$ cat src/rtl/mul_pkg.sv
// Shared types, function codes and decode helpers for the HI/LO multiply sequencer.
package mul_pkg;

  typedef enum logic [1:0] {
    StIdle,
    StCalc,
    StFinish
  } mul_state_t;

  typedef enum logic [3:0] {
    OpNone,
    OpMult,
    OpMultu,
    OpMadd,
    OpMaddu,
    OpMsub,
    OpMsubu,
    OpMul,
    OpMthi,
    OpMtlo,
    OpMfhi,
    OpMflo
  } mul_op_t;

  // SPECIAL function codes
  localparam logic [5:0] FuncMfhi   = 6'h10;
  localparam logic [5:0] FuncMthi   = 6'h11;
  localparam logic [5:0] FuncMflo   = 6'h12;
  localparam logic [5:0] FuncMtlo   = 6'h13;
  localparam logic [5:0] FuncMult   = 6'h18;
  localparam logic [5:0] FuncMultu  = 6'h19;
  // SPECIAL2 function codes
  localparam logic [5:0] Func2Madd  = 6'h00;
  localparam logic [5:0] Func2Maddu = 6'h01;
  localparam logic [5:0] Func2Mul   = 6'h02;
  localparam logic [5:0] Func2Msub  = 6'h04;
  localparam logic [5:0] Func2Msubu = 6'h05;

  function automatic int unsigned cnt_width(input int unsigned width);
    return $clog2(width + 1);
  endfunction

  function automatic mul_op_t decode_op(input logic sp2, input logic [5:0] func);
    mul_op_t op;
    op = OpNone;
    if (sp2) begin
      case (func)
        Func2Madd:  op = OpMadd;
        Func2Maddu: op = OpMaddu;
        Func2Mul:   op = OpMul;
        Func2Msub:  op = OpMsub;
        Func2Msubu: op = OpMsubu;
        default:    op = OpNone;
      endcase
    end else begin
      case (func)
        FuncMfhi:  op = OpMfhi;
        FuncMthi:  op = OpMthi;
        FuncMflo:  op = OpMflo;
        FuncMtlo:  op = OpMtlo;
        FuncMult:  op = OpMult;
        FuncMultu: op = OpMultu;
        default:   op = OpNone;
      endcase
    end
    return op;
  endfunction

  function automatic logic is_long_op(input mul_op_t op);
    return (op == OpMult) || (op == OpMultu) || (op == OpMadd) || (op == OpMaddu) ||
           (op == OpMsub) || (op == OpMsubu) || (op == OpMul);
  endfunction

  function automatic logic is_signed_op(input mul_op_t op);
    return (op == OpMult) || (op == OpMadd) || (op == OpMsub) || (op == OpMul);
  endfunction

endpackage

$ cat src/rtl/mul_shift_add.sv
// Radix-2 shift-add datapath: one multiplier bit per step, LSB first, on unsigned magnitudes.
module mul_shift_add #(
  parameter int unsigned Width = 32
) (
  input  logic               clk_i,
  input  logic               rst_ni,
  input  logic               load_i,
  input  logic               step_i,
  input  logic [Width-1:0]   mcand_i,
  input  logic [Width-1:0]   mplier_i,
  output logic [2*Width-1:0] acc_o,
  output logic               done_zero_o
);

  logic [2*Width-1:0] acc_q, acc_d;
  logic [2*Width-1:0] mcand_q, mcand_d;
  logic [Width-1:0]   mplier_q, mplier_d;

  always_comb begin
    acc_d    = acc_q;
    mcand_d  = mcand_q;
    mplier_d = mplier_q;
    if (load_i) begin
      acc_d    = '0;
      mcand_d  = {{Width{1'b0}}, mcand_i};
      mplier_d = mplier_i;
    end else if (step_i) begin
      acc_d    = mplier_q[0] ? acc_q + mcand_q : acc_q;
      mcand_d  = mcand_q << 1;
      mplier_d = mplier_q >> 1;
    end
  end

  always_ff @(posedge clk_i or negedge rst_ni) begin
    if (!rst_ni) begin
      acc_q    <= '0;
      mcand_q  <= '0;
      mplier_q <= '0;
    end else begin
      acc_q    <= acc_d;
      mcand_q  <= mcand_d;
      mplier_q <= mplier_d;
    end
  end

  assign acc_o = acc_q;
  // True when the bit consumed by the current step is the last non-zero one.
  assign done_zero_o = (mplier_q[Width-1:1] == '0);

endmodule

$ cat src/rtl/mul_sequencer.sv
// HI/LO multiply sequencer: FSM, HI/LO ownership and stall control around mul_shift_add.
// Optional MUL_EARLY_TERM_EN ends CALC once the remaining multiplier bits are all zero.
module mul_sequencer
  import mul_pkg::*;
#(
  parameter int unsigned WIDTH = 32
) (
  input  logic             Clock,
  input  logic             nReset,
  input  logic             Start,
  input  logic             Sp2,
  input  logic [5:0]       Func,
  input  logic [WIDTH-1:0] A,
  input  logic [WIDTH-1:0] B,
  output logic             Busy,
  output logic             Stall,
  output logic             Done,
  output logic             ResultWrite,
  output logic [WIDTH-1:0] MulResult,
  output logic [WIDTH-1:0] HI,
  output logic [WIDTH-1:0] LO
);

  localparam int unsigned CntW = cnt_width(WIDTH);

  mul_state_t         state_q, state_d;
  mul_op_t            op_q, op_d;
  logic               neg_q, neg_d;
  logic [CntW-1:0]    cnt_q, cnt_d;
  logic [WIDTH-1:0]   hi_q, hi_d, lo_q, lo_d;
  logic [WIDTH-1:0]   mul_result_q, mul_result_d;
  logic               done_q, done_d, rw_q, rw_d;

  mul_op_t            dec_op;
  logic               accept, load, step, last_step, done_zero;
  logic [WIDTH-1:0]   a_mag, b_mag;
  logic [2*WIDTH-1:0] acc, p_fin;

  assign dec_op = decode_op(Sp2, Func);
  assign accept = Start && (state_q == StIdle);
  assign load   = accept && is_long_op(dec_op);
  assign step   = (state_q == StCalc);
  assign a_mag  = (is_signed_op(dec_op) && A[WIDTH-1]) ? -A : A;
  assign b_mag  = (is_signed_op(dec_op) && B[WIDTH-1]) ? -B : B;

`ifdef MUL_EARLY_TERM_EN
  assign last_step = (cnt_q == CntW'(WIDTH - 1)) || done_zero;
`else
  logic unused_done_zero;
  assign unused_done_zero = done_zero;
  assign last_step = (cnt_q == CntW'(WIDTH - 1));
`endif

  mul_shift_add #(
    .Width(WIDTH)
  ) u_shift_add (
    .clk_i      (Clock),
    .rst_ni     (nReset),
    .load_i     (load),
    .step_i     (step),
    .mcand_i    (a_mag),
    .mplier_i   (b_mag),
    .acc_o      (acc),
    .done_zero_o(done_zero)
  );

  assign p_fin = neg_q ? -acc : acc;

  always_comb begin
    state_d      = state_q;
    op_d         = op_q;
    neg_d        = neg_q;
    cnt_d        = cnt_q;
    hi_d         = hi_q;
    lo_d         = lo_q;
    mul_result_d = mul_result_q;
    done_d       = 1'b0;
    rw_d         = 1'b0;
    unique case (state_q)
      StIdle: begin
        if (load) begin
          state_d = StCalc;
          op_d    = dec_op;
          neg_d   = is_signed_op(dec_op) && (A[WIDTH-1] ^ B[WIDTH-1]);
          cnt_d   = '0;
        end else if (accept && (dec_op == OpMthi)) begin
          hi_d = A;
        end else if (accept && (dec_op == OpMtlo)) begin
          lo_d = A;
        end
      end
      StCalc: begin
        cnt_d = cnt_q + CntW'(1);
        if (last_step) begin
          state_d = StFinish;
          done_d  = 1'b1;
          rw_d    = (op_q == OpMul);
        end
      end
      StFinish: begin
        state_d = StIdle;
        case (op_q)
          OpMadd, OpMaddu: {hi_d, lo_d} = {hi_q, lo_q} + p_fin;
          OpMsub, OpMsubu: {hi_d, lo_d} = {hi_q, lo_q} - p_fin;
          OpMult, OpMultu: {hi_d, lo_d} = p_fin;
          OpMul:           mul_result_d = p_fin[WIDTH-1:0];
          default:         ;
        endcase
      end
      default: state_d = StIdle;
    endcase
  end

  always_ff @(posedge Clock or negedge nReset) begin
    if (!nReset) begin
      state_q      <= StIdle;
      op_q         <= OpNone;
      neg_q        <= 1'b0;
      cnt_q        <= '0;
      hi_q         <= '0;
      lo_q         <= '0;
      mul_result_q <= '0;
      done_q       <= 1'b0;
      rw_q         <= 1'b0;
    end else begin
      state_q      <= state_d;
      op_q         <= op_d;
      neg_q        <= neg_d;
      cnt_q        <= cnt_d;
      hi_q         <= hi_d;
      lo_q         <= lo_d;
      mul_result_q <= mul_result_d;
      done_q       <= done_d;
      rw_q         <= rw_d;
    end
  end

  assign Busy        = (state_q != StIdle);
  assign Stall       = Start && Busy && (dec_op != OpNone);
  assign Done        = done_q;
  assign ResultWrite = rw_q;
  // Product is final throughout FINISH, so MUL's word is forwarded while ResultWrite is high.
  assign MulResult   = rw_q ? p_fin[WIDTH-1:0] : mul_result_q;
  assign HI          = hi_q;
  assign LO          = lo_q;

endmodule

$ cat config.mk
export PLATFORM = asap7
export DESIGN_NAME = mul_sequencer
export DESIGN_NICKNAME = d
export VERILOG_FILES = /design/src/rtl/mul_pkg.sv /design/src/rtl/mul_shift_add.sv /design/src/rtl/mul_sequencer.sv
export SDC_FILE = /design/constraint.sdc
export NUM_CORES = 1
export LEC_CHECK = 0
export BUFFER_PORTS_ARGS = -buffer_cell BUFx2_ASAP7_75t_R
export CELL_PAD_IN_SITES_DETAIL_PLACEMENT = 2
export CELL_PAD_IN_SITES_GLOBAL_PLACEMENT = 2
export CORE_ASPECT_RATIO = 1.2
export CORE_UTILIZATION = 42
export CORNER = BC
export DETAILED_ROUTE_END_ITERATION = 6
export GPL_TIMING_DRIVEN = 0
export PLACE_DENSITY_LB_ADDON = 0.1
export SETUP_SLACK_MARGIN = 2.0
export SYNTH_ARGS = -nofsm -noshare
export SYNTH_HDL_FRONTEND = slang
export SYNTH_SLANG_ARGS = --single-unit
$ cat constraint.sdc
# times in ps, capacitances in fF
create_clock -name Clock -period 530 [get_ports Clock]
set_clock_uncertainty 20 [all_clocks]
set_input_delay 53 -clock Clock [delete_from_list [all_inputs] [get_ports Clock]]
set_output_delay 53 -clock Clock [all_outputs]
set_load 2 [all_outputs]
# Word-level counts from Yosys, hierarchy flattened
# Cells that the tools add are included.
# W data, S select, Z words.
[word_totals] mem_count=0 output_inout_bits=100 romBits=0 ram_bits=0 latch_bits=0 register_bits=271 elab_cells=124
[classes] n_addsub=7 shift=0 reduce_logical=36 n_lt_le_gt_ge=0 muxes=32 bitwise=1 multipliers=0 n_div=0 n_eq_ne=36
[ops] cell="$mux W64" n=6
[ops] cell="$mux W32" n=10
[ops] cell="$pmux W32 S3" n=2
[ops] cell="$add A64 B64 Y64" n=2
[ops] cell="$pmux W32 S2" n=2
[ops] cell="$neg A32 Y32" n=2
[ops] cell="$neg A64 Y64" n=1
[ops] cell="$sub A64 B64 Y64" n=1
[ops] cell="$eq A6 B5 Y1 const B" n=7
[ops] cell="$eq A4 B3 Y1 const B" n=8
[ops] cell="$pmux W4 S6" n=1
[ops] cell="$eq A4 B2 Y1 const B" n=4
[ops] cell="$pmux W3 S5" n=1
[ops] cell="$eq A6 B3 Y1 const B" n=2
[ops] cell="$pmux W6 S2" n=1
[ops] cell="$reduce_and A2 Y1" n=5
[ops] cell="$reduce_bool A2 Y1" n=5
[ops] cell="$logic_and A1 B1 Y1" n=9
[ops] cell="$logic_or A1 B1 Y1" n=9
[ops] cell="$eq A4 B1 Y1 const B" n=2
[ops] cell="$eq A4 B4 Y1 const B" n=2
[ops] cell="$add A6 B1 Y6 const B" n=1
[ops] cell="$eq A6 B1 Y1 const B" n=1
[ops] cell="$eq A6 B2 Y1 const B" n=1
[ops] cell="other kinds (17)" n=27

# Longest topological paths before layout
# Gate-level depths: netlist of the first run.
[logic_depth] word_depth=13 depth_mapped=20 mapped_depth_nobuf=17

# Modules after synthesis
# A second synthesis of the first run with hierarchy kept.
[unflattened] cells_unflattened=4738 area_unflattened_um2=570.953
[modules_own_cells] mod="mul_sequencer" cells_each=2950 n_inst=1 seq_area_each_um2=42.078 area_per_inst_um2=340.487
[modules_own_cells] mod="mul_shift_add" cells_each=1788 n_inst=1 seq_area_each_um2=60.653 area_per_inst_um2=230.466

# Worst setup path after synthesis of the first run
# No wires, ideal clock.
[synth_timing] path_type="reg-to-reg" from="register u_shift_add.acc_q[1], in the netlist u_shift_add.acc_o[1]" to="register hi_q[25], in the netlist HI[25]" synth_period_minus_slack_ps=488.2 setup_time_ps=14.9 setup_slack_ps=41.8 stages_incl_launch_ff=17 n_path_buf=2 t_arrival_ps=453.3 path_cell_list="DFFASRHQNx1 -> BUFx2 -> AND4x1 -> BUFx3 -> AND4x1 -> AND5x1 -> AO21x1 -> XNOR2x2 -> XNOR2x2 -> OR4x1 -> OR5x1 -> OR3x1 -> OA221x2 -> XNOR2x2 -> AND2x2 -> AO211x2 -> AO22x1"
[synth_via] elab_chain_len=5
[synth_lines] element="from (decl)" line="mul_shift_add.sv:15" rtl="logic [2*Width-1:0] acc_q, acc_d;"
[synth_lines] element="from (signal assigned)" line="mul_shift_add.sv:36" rtl="acc_q <= '0;"
[synth_lines] element="from (signal assigned)" line="mul_shift_add.sv:40" rtl="acc_q <= acc_d;"
[synth_lines] element="$neg A64 Y64" line="mul_sequencer.sv:67" rtl="assign p_fin = neg_q ? -acc : acc;"
[synth_lines] element="$mux W64 *" line="mul_sequencer.sv:67"
[synth_lines] element="$sub A64 B64 Y64 or $add A64 B64 Y64 (tied branches)" line="mul_sequencer.sv:104, mul_sequencer.sv:103"
[synth_lines] element="$pmux W32 S3 *" line="mul_sequencer.sv:102" rtl="case (op_q)"
[synth_lines] element="$pmux W32 S2 *" line="mul_sequencer.sv:79" rtl="unique case (state_q)"
[synth_lines] element="to (signal assigned)" line="mul_sequencer.sv:130" rtl="hi_q <= hi_d;"
[synth_lines] element="to (decl)" line="mul_sequencer.sv:30" rtl="logic [WIDTH-1:0] hi_q, hi_d, lo_q, lo_d;"
# Mark *: on every way between the ends. The rest lies on a longest branch, timed or not.
# A chain may end at the register's enable or synchronous reset.

# Final worst setup path of the first run
[layout_timing] from="register u_shift_add.acc_q[1], in the netlist u_shift_add.acc_o[1]" to="register hi_q[29], in the netlist HI[29]"
# The elaborated chain is that of the path after synthesis.

==> summary.txt, run 1 <==
Detailed routing
  – Post-route DRC: 0
  – Pre-antenna DRT Iters: 5
  – DRT iter0 DRCs: 998
  – Number of vias per cell: 8.90
  – Vias: 46151
  – Wirelength per Cell: 3.85 µm
  – Final wirelength: 20.0 mm
  – Antenna Violating Nets Remaining: 0

STA
  – Fmax: 1.90 GHz
  – Hold WS: 2.24 ps
  – RSZ-0062 raised after global routing: no
  – Tightest Pin Transition: 304 ps
  – Fin crit share: 0.991
  – Final TNS setup: 0 ps
  – Max-slew violations: 0
  – Setup violations, final: 0
  – Hold Fails Final Rpt: 0
  – Tmin final: 525 ps
  – Slew Limit Headroom: 0.0489

Worst setup path
  – Crit. Startpoint: u_shift_add.acc_o[1]$_DFFE_PN0P_
  – Buf+Inv Stages, Crit Path: 5
  – CP delay by family, top: compound AO/OA/AOI/OAI gates
  – Critical Path Most Common Cell: BUFx3
  – CP cell instances: BUFx3 -> AND4x1 -> BUFx4f -> AND4x2 -> BUFx4f -> OAI21x1 -> NAND3x1 -> BUFx3 -> BUFx3 -> OA21x2 -> OA31x2 -> OAI21x1 -> AO21x1 -> AO21x1 -> AOI21x1 -> OA211x2 -> XNOR2x2 -> AO221x1 -> OA31x2
  – Critical Path End Type: register
  – CP Max Fanout: 10
  – Worst Path Arrival: 560 ps
  – Startpoint Class: register
  – Worst Path Required: 565 ps
  – Crit-path slowest cell: DFFASRHQNx1
  – Largest stage delay, worst path: 43 ps
  – CP Class: reg -> reg
  – Reg-to-reg critical path startpoint: u_shift_add.acc_o[1]$_DFFE_PN0P_

Job
  – Max Cap Viol: 0

Floorplanning
  – Die Span Y: 40.3 µm
  – Die boundary width: 33.9 µm
  – Cell Rows: 141
  – Initial Util: 0.423
  – DIE AREA: 1370 µm²
  – Core area: 1210 µm²
  – Boundary Pins: 174

Yosys
  – Dominant cell type by area after synthesis: DFFASRHQNx1
  – Avg Cell Area, Syn: 0.122 µm²
  – Yosys top cell area share: 0.200
  – Synth top area cells: DFFASRHQNx1 20%, XNOR2x2 9.0%, AO21x1 7.9%
  – Largest family of logic cells by synthesized area: compound AO/OA/AOI/OAI gates
  – Top-count cell post-synth: AO21x1
  – Adder-cell share of the synthesized area: 0.0435
  – Post-synthesis xor/xnor area fraction: 0.127
  – Asr flop ratio synth: 1.00
  – Yosys cell types: 43
  – Syn. warnings: 1
  – Syn Inst Count: 4195
  – Simple-gate share of the synthesized area: 0.246
  – Post-synth top flop: DFFASRHQNx1
  – Top post-synthesis cells by count: 462 x AO21x1, 299 x NAND2x1, 288 x XNOR2x2
  – Synth Register Bits: 271
  – Post-synthesis cell area: 513 µm²
  – Sequential fraction of the synthesis area: 0.200
  – Post-synthesis compound-gate area fraction: 0.317

Worst hold path
  – Hold WC Path Type: in -> async

Global routing
  – Total Routing Usage GR: 0.169
  – First-pass GRT wire length: 27.5 mm
  – Vias in the first global route: 41449
  – Pin count of the biggest net entering global routing: 85
  – Gr ovfl total: 0

Power and ir drop
  – Leak: 362 nW
  – Power per standard cell area: 19700 nW/µm²
  – Maximum VDD drop: 6180 µV

Clock network
  – CTS tree: done
  – CTS clk-pin slew, worst paths: 14 ps
  – CTS HTree Levels: 1
  – Clk root buf: BUFx8
  – TritonCTS buffer count: 19
  – CTS sink cnt: 271
  – Clock Path Buffers: 3
  – Clock Latency Late Sink: 76 ps

Finish
  – Final Net Count: 4898
  – # diodes: 0
  – Final core occ: 0.470
  – Share of cells above drive strength 1: 0.437
  – Layout area overhead: 11.2%

Place
  – Global placer's final weighted congestion: 0.634
  – HPWL after DPL: 16.1 mm
  – IO Port Bufs: 173

Run status
  – Status: complete, no violations
worst min-delay path, delay by kind of cell:
kind                   cells  cell delay (ps)
buffers and inverters      3               76
layout make-up:
cell class                      instances  area [µm²]
Buffer                                289        22.1
Clock buffer                           25        6.68
Clock inverter                          9        1.28
Fill cell                            8459         642
Inverter                              282        12.3
Multi-Input combinational cell       3351         377
Sequential cell                       271         103
Tap cell                              353        10.3
Tie cell                              271        11.9
Timing Repair Buffer                  335        25.7
layout by cell type (no fill, tap or decap), types with 55 or more instances in the layout:
| master | count |
|---|---|
| OR3x1 | 178 |
| AOI21x1 | 62 |
| XOR2x2 | 119 |
| AND4x1 | 115 |
| NOR2x1 | 140 |
| NAND2x1 | 298 |
| OA211x2 | 157 |
| AND2x2 | 198 |
| OA21x2 | 267 |
| OAI21x1 | 171 |
| MAJx2 | 164 |
| BUFx2 | 551 |
| INVx1 | 282 |
| TIEHIx1 | 271 |
| DFFASRHQNx1 | 271 |
| XNOR2x2 | 288 |
| OR4x1 | 55 |
| OR2x2 | 132 |
| BUFx3 | 60 |
| AO221x1 | 89 |
| AND3x1 | 143 |
| AO21x1 | 456 |
flip-flops by register name (all words and copies together), names as in the netlist:
name and cells:
Done 1, HI 32, LO 32, ResultWrite 1
cnt_q 6, mul_result_q 32, neg_q 1, op_q 4
state_q 2, u_shift_add.acc_o 64, u_shift_add.mcand_q 64, u_shift_add.mplier_q 32
stage by stage:
stage	cell area (µm²)	total power [mW]	setup WS, ps	cells
final	570	11.3	5.00	5186
after CTS	568	11.1	2.55	5160
after global placement	548	10.3	-23.2	4991
after floorplan	525	9.02	41.8	4465
after detailed placement	549	10.3	-24.8	4994
after global routing	570	11.5	2.28	5186
where the power goes:
part	switching, mW	internal, mW
registers	0.257	1.09
logic	4.81	4.39
clock network	0.338	0.366
total	5.41	5.85
worst paths after layout:
check	depth (start not counted)	slack, ps	endpoint
worst max-delay path	19	5	HI[29]$_DFFE_PN0P_
worst min-delay path	3	2	u_shift_add.mplier_q[22]$_DFFE_PN0P_
worst max register to register	19	5	HI[29]$_DFFE_PN0P_
worst min register to register	1	24	cnt_q[3]$_DFFE_PN0P_
max in group asynchronous	5	303	HI[18]$_DFFE_PN0P_
min in group Clock	3	7	u_shift_add.mcand_q[13]$_DFFE_PN0P_
repair_timing:
| action | CTS | global route |
|---|---|---|
| hold endpoints to repair | 163 | 0 |
| setup buffers | 8 | 27 |
| pin swaps | 7 | 22 |
| setup endpoints to repair | 22 | 17 |
| hold buffers | 124 | 0 |
| gates resized for setup | 25 | 31 |
cell families (layout without fill, tap and decap cells):
family	after synthesis	after routing
AO/OA/AOI/OAI	1412	1412
XOR/XNOR	407	407
adder cells (fa/ha/maj)	168	168
buffers and inverters	572	940
flip-flops	271	271
other	1	271
AND/OR/NAND/NOR	1364	1364
metal layers:
layer / vias up / wire [µm] / GRT usage
M6: 2 / 2 / 0
M7: - / 5 / 0
M1: 16010 / - / -
M2: 26936 / 7190 / 0.375
M4: 295 / 2030 / 0.0387
M3: 2904 / 10100 / 0.365
M5: 4 / 678 / 0.0373
(Power assumes the default switching activity.)
==> run 2: changes to the inputs <==
==> constraint.sdc (replaced) <==
# times in ps, capacitances in fF
create_clock -name Clock -period 530 [get_ports Clock]
set_clock_uncertainty 20 [all_clocks]
set_input_delay 26.5 -clock Clock [delete_from_list [all_inputs] [get_ports Clock]]
set_output_delay 26.5 -clock Clock [all_outputs]
set_load 2 [all_outputs]
==> run 2 against run 1 <==
Net effect:
- flip-flop and latch count unchanged
- combinational power rose by 1%
- sequential power about the same
- worst hold slack better by 2.1 ps
- highest routed layer unchanged
==> summary.txt, run 2 (same netlist as run 1, synthesis figures left out) <==
Run status
  – Status: complete, no violations

STA
  – Final TNS setup: 0 ps
  – Fmax: 1.89 GHz
  – Max-slew violations: 0
  – Hold WS: 4.38 ps
  – Tightest Pin Transition: 297 ps
  – Fin crit share: 0.996
  – Slew Limit Headroom: 0.0733
  – Tmin final: 528 ps
  – Worst setup margin: 2.26 ps
  – Setup violations, final: 0
  – RSZ-0062 raised after global routing: no
  – Hold Fails Final Rpt: 0

Detailed routing
  – M3 WL post-DR: 10.7 mm
  – WL M4: 2.11 mm
  – Vias: 47386
  – Post-route DRC: 0
  – Final wirelength: 21.0 mm
  – Wirelength per Cell: 3.92 µm
  – Pre-antenna DRT Iters: 7
  – Top Layer Used: M7
  – DRT iter0 DRCs: 1129
  – WL M2: 7.39 mm
  – Number of vias per cell: 8.84
  – Antenna Violating Nets Remaining: 0

Clock network
  – TritonCTS buffer count: 19
  – CTS sink cnt: 271
  – CTS clk-pin slew, worst paths: 14 ps
  – CTS tree: done
  – Clk root buf: BUFx8
  – Clock Path Buffers: 3
  – CTS HTree Levels: 1
  – Clock Latency Late Sink: 75 ps

Worst setup path
  – R2R depth: 18
  – CP delay by family, top: compound AO/OA/AOI/OAI gates
  – Worst Path Arrival: 563 ps
  – Worst Path Required: 565 ps
  – Critical Path End Type: register
  – CP Class: reg -> reg
  – CP Max Fanout: 10
  – Buf+Inv Stages, Crit Path: 4
  – Crit-path slowest cell: DFFASRHQNx1
  – Startpoint Class: register
  – CP cell instances: BUFx2 -> AND4x1 -> AND4x2 -> BUFx4f -> OAI21x1 -> NAND3x1 -> BUFx3 -> BUFx3 -> OA21x2 -> OA31x2 -> OAI21x1 -> AO21x1 -> AO21x1 -> AOI21x1 -> OA211x2 -> XNOR2x2 -> AO221x1 -> OA31x2
  – Internal reg-to-reg setup slack: 2 ps
  – Crit path depth: 18
  – Largest stage delay, worst path: 46 ps

Global routing
  – Pin count of the biggest net entering global routing: 85
  – Total Routing Usage GR: 0.178
  – Gr ovfl total: 0
  – First-pass GRT wire length: 28.8 mm
  – Vias in the first global route: 42617

Floorplanning
  – Die Span Y: 40.3 µm
  – Boundary Pins: 174
  – Core area: 1210 µm²
  – DIE AREA: 1370 µm²
  – Cell Rows: 141
  – Initial Util: 0.423
  – Die boundary width: 33.9 µm

Job
  – Max Cap Viol: 0

Finish
  – Final Net Count: 5071
  – Share of cells above drive strength 1: 0.456
  – Commonest non-fill, non-tap cell in the layout: BUFx2
  – Layout area overhead: 13.6%
  – # diodes: 0
  – Cell area after layout: 583 µm²
  – Most frequent cells in the layout: 729 x BUFx2, 456 x AO21x1, 298 x NAND2x1

Worst hold path
  – Hold WC Path Type: in -> async

Place
  – IO Port Bufs: 173
  – Global placer's final weighted congestion: 0.634
  – Dpl cell area: 549 µm²
  – Pre-CTS setup slack: -24.8 ps
  – HPWL after DPL: 16.1 mm

Power and ir drop
  – Leak: 371 nW
  – Power per standard cell area: 19500 nW/µm²
  – Maximum VDD drop: 6180 µV
## run 2: metrics by stage
stage | util | total power [mW] | cells
2_1_floorplan | - | 9.02 | 4465
3_3_place_gp | 0.452 | 10.3 | 4991
3_5_place_dp | 0.453 | 10.3 | 4994
4_1_cts | 0.478 | 11.2 | 5336
5_1_grt | 0.481 | 11.7 | 5359
6_report | 0.481 | 11.4 | 5359
## run 2: worst paths after layout
| check | from | endpoint |
|---|---|---|
| max | u_shift_add.acc_o[13]$_DFFE_PN0P_ | HI[29]$_DFFE_PN0P_ |
| min | nReset | u_shift_add.mplier_q[22]$_DFFE_PN0P_ |
| max reg2reg | u_shift_add.acc_o[13]$_DFFE_PN0P_ | HI[29]$_DFFE_PN0P_ |
| min reg2reg | cnt_q[3]$_DFFE_PN0P_ | cnt_q[3]$_DFFE_PN0P_ |
| max in group asynchronous | nReset | HI[18]$_DFFE_PN0P_ |
| min in group Clock | A[7] | u_shift_add.mcand_q[8]$_DFFE_PN0P_ |
## run 2: per-layer routing
metal | track usage | vias up
M5 | 0.0430 | 4
M3 | 0.389 | 3033
M1 | - | 16356
M4 | 0.0380 | 350
M6 | 0.000807 | 4
M7 | 0.000650 | -
M2 | 0.388 | 27639
## run 2: power breakdown
group / leakage, nW / switching [mW] / total, mW / internal (mW)
Combinational: 332 / 4.86 / 9.32 / 4.46
Clock: 7.28 / 0.340 / 0.706 / 0.366
Sequential: 31.7 / 0.264 / 1.35 / 1.09
Total: 371 / 5.47 / 11.4 / 5.91
## run 2: repair_timing
| item | 4_1_cts | 5_1_grt |
|---|---|---|
| setup buffers | 8 | 25 |
| endpoints found under the setup margin | 22 | 17 |
| resized for setup | 25 | 29 |
| hold endpoints to repair | 268 | 0 |
| hold buffers | 300 | 0 |
| pin swaps | 7 | 21 |
## run 2: area by class of cell
cell class                      count  area, µm²
Inverter                          282       12.3
Sequential cell                   271        103
Tie cell                          271       11.9
Tap cell                          353       10.3
Buffer                            288       22.0
Clock inverter                      9       1.28
Multi-Input combinational cell   3351        377
Fill cell                        8593        630
Clock buffer                       25       6.68
Timing Repair Buffer              509       38.4
## run 2: tightest hold or removal path, delay by kind of cell
family	cells	cell delay, ps
buffers and inverters	5	107
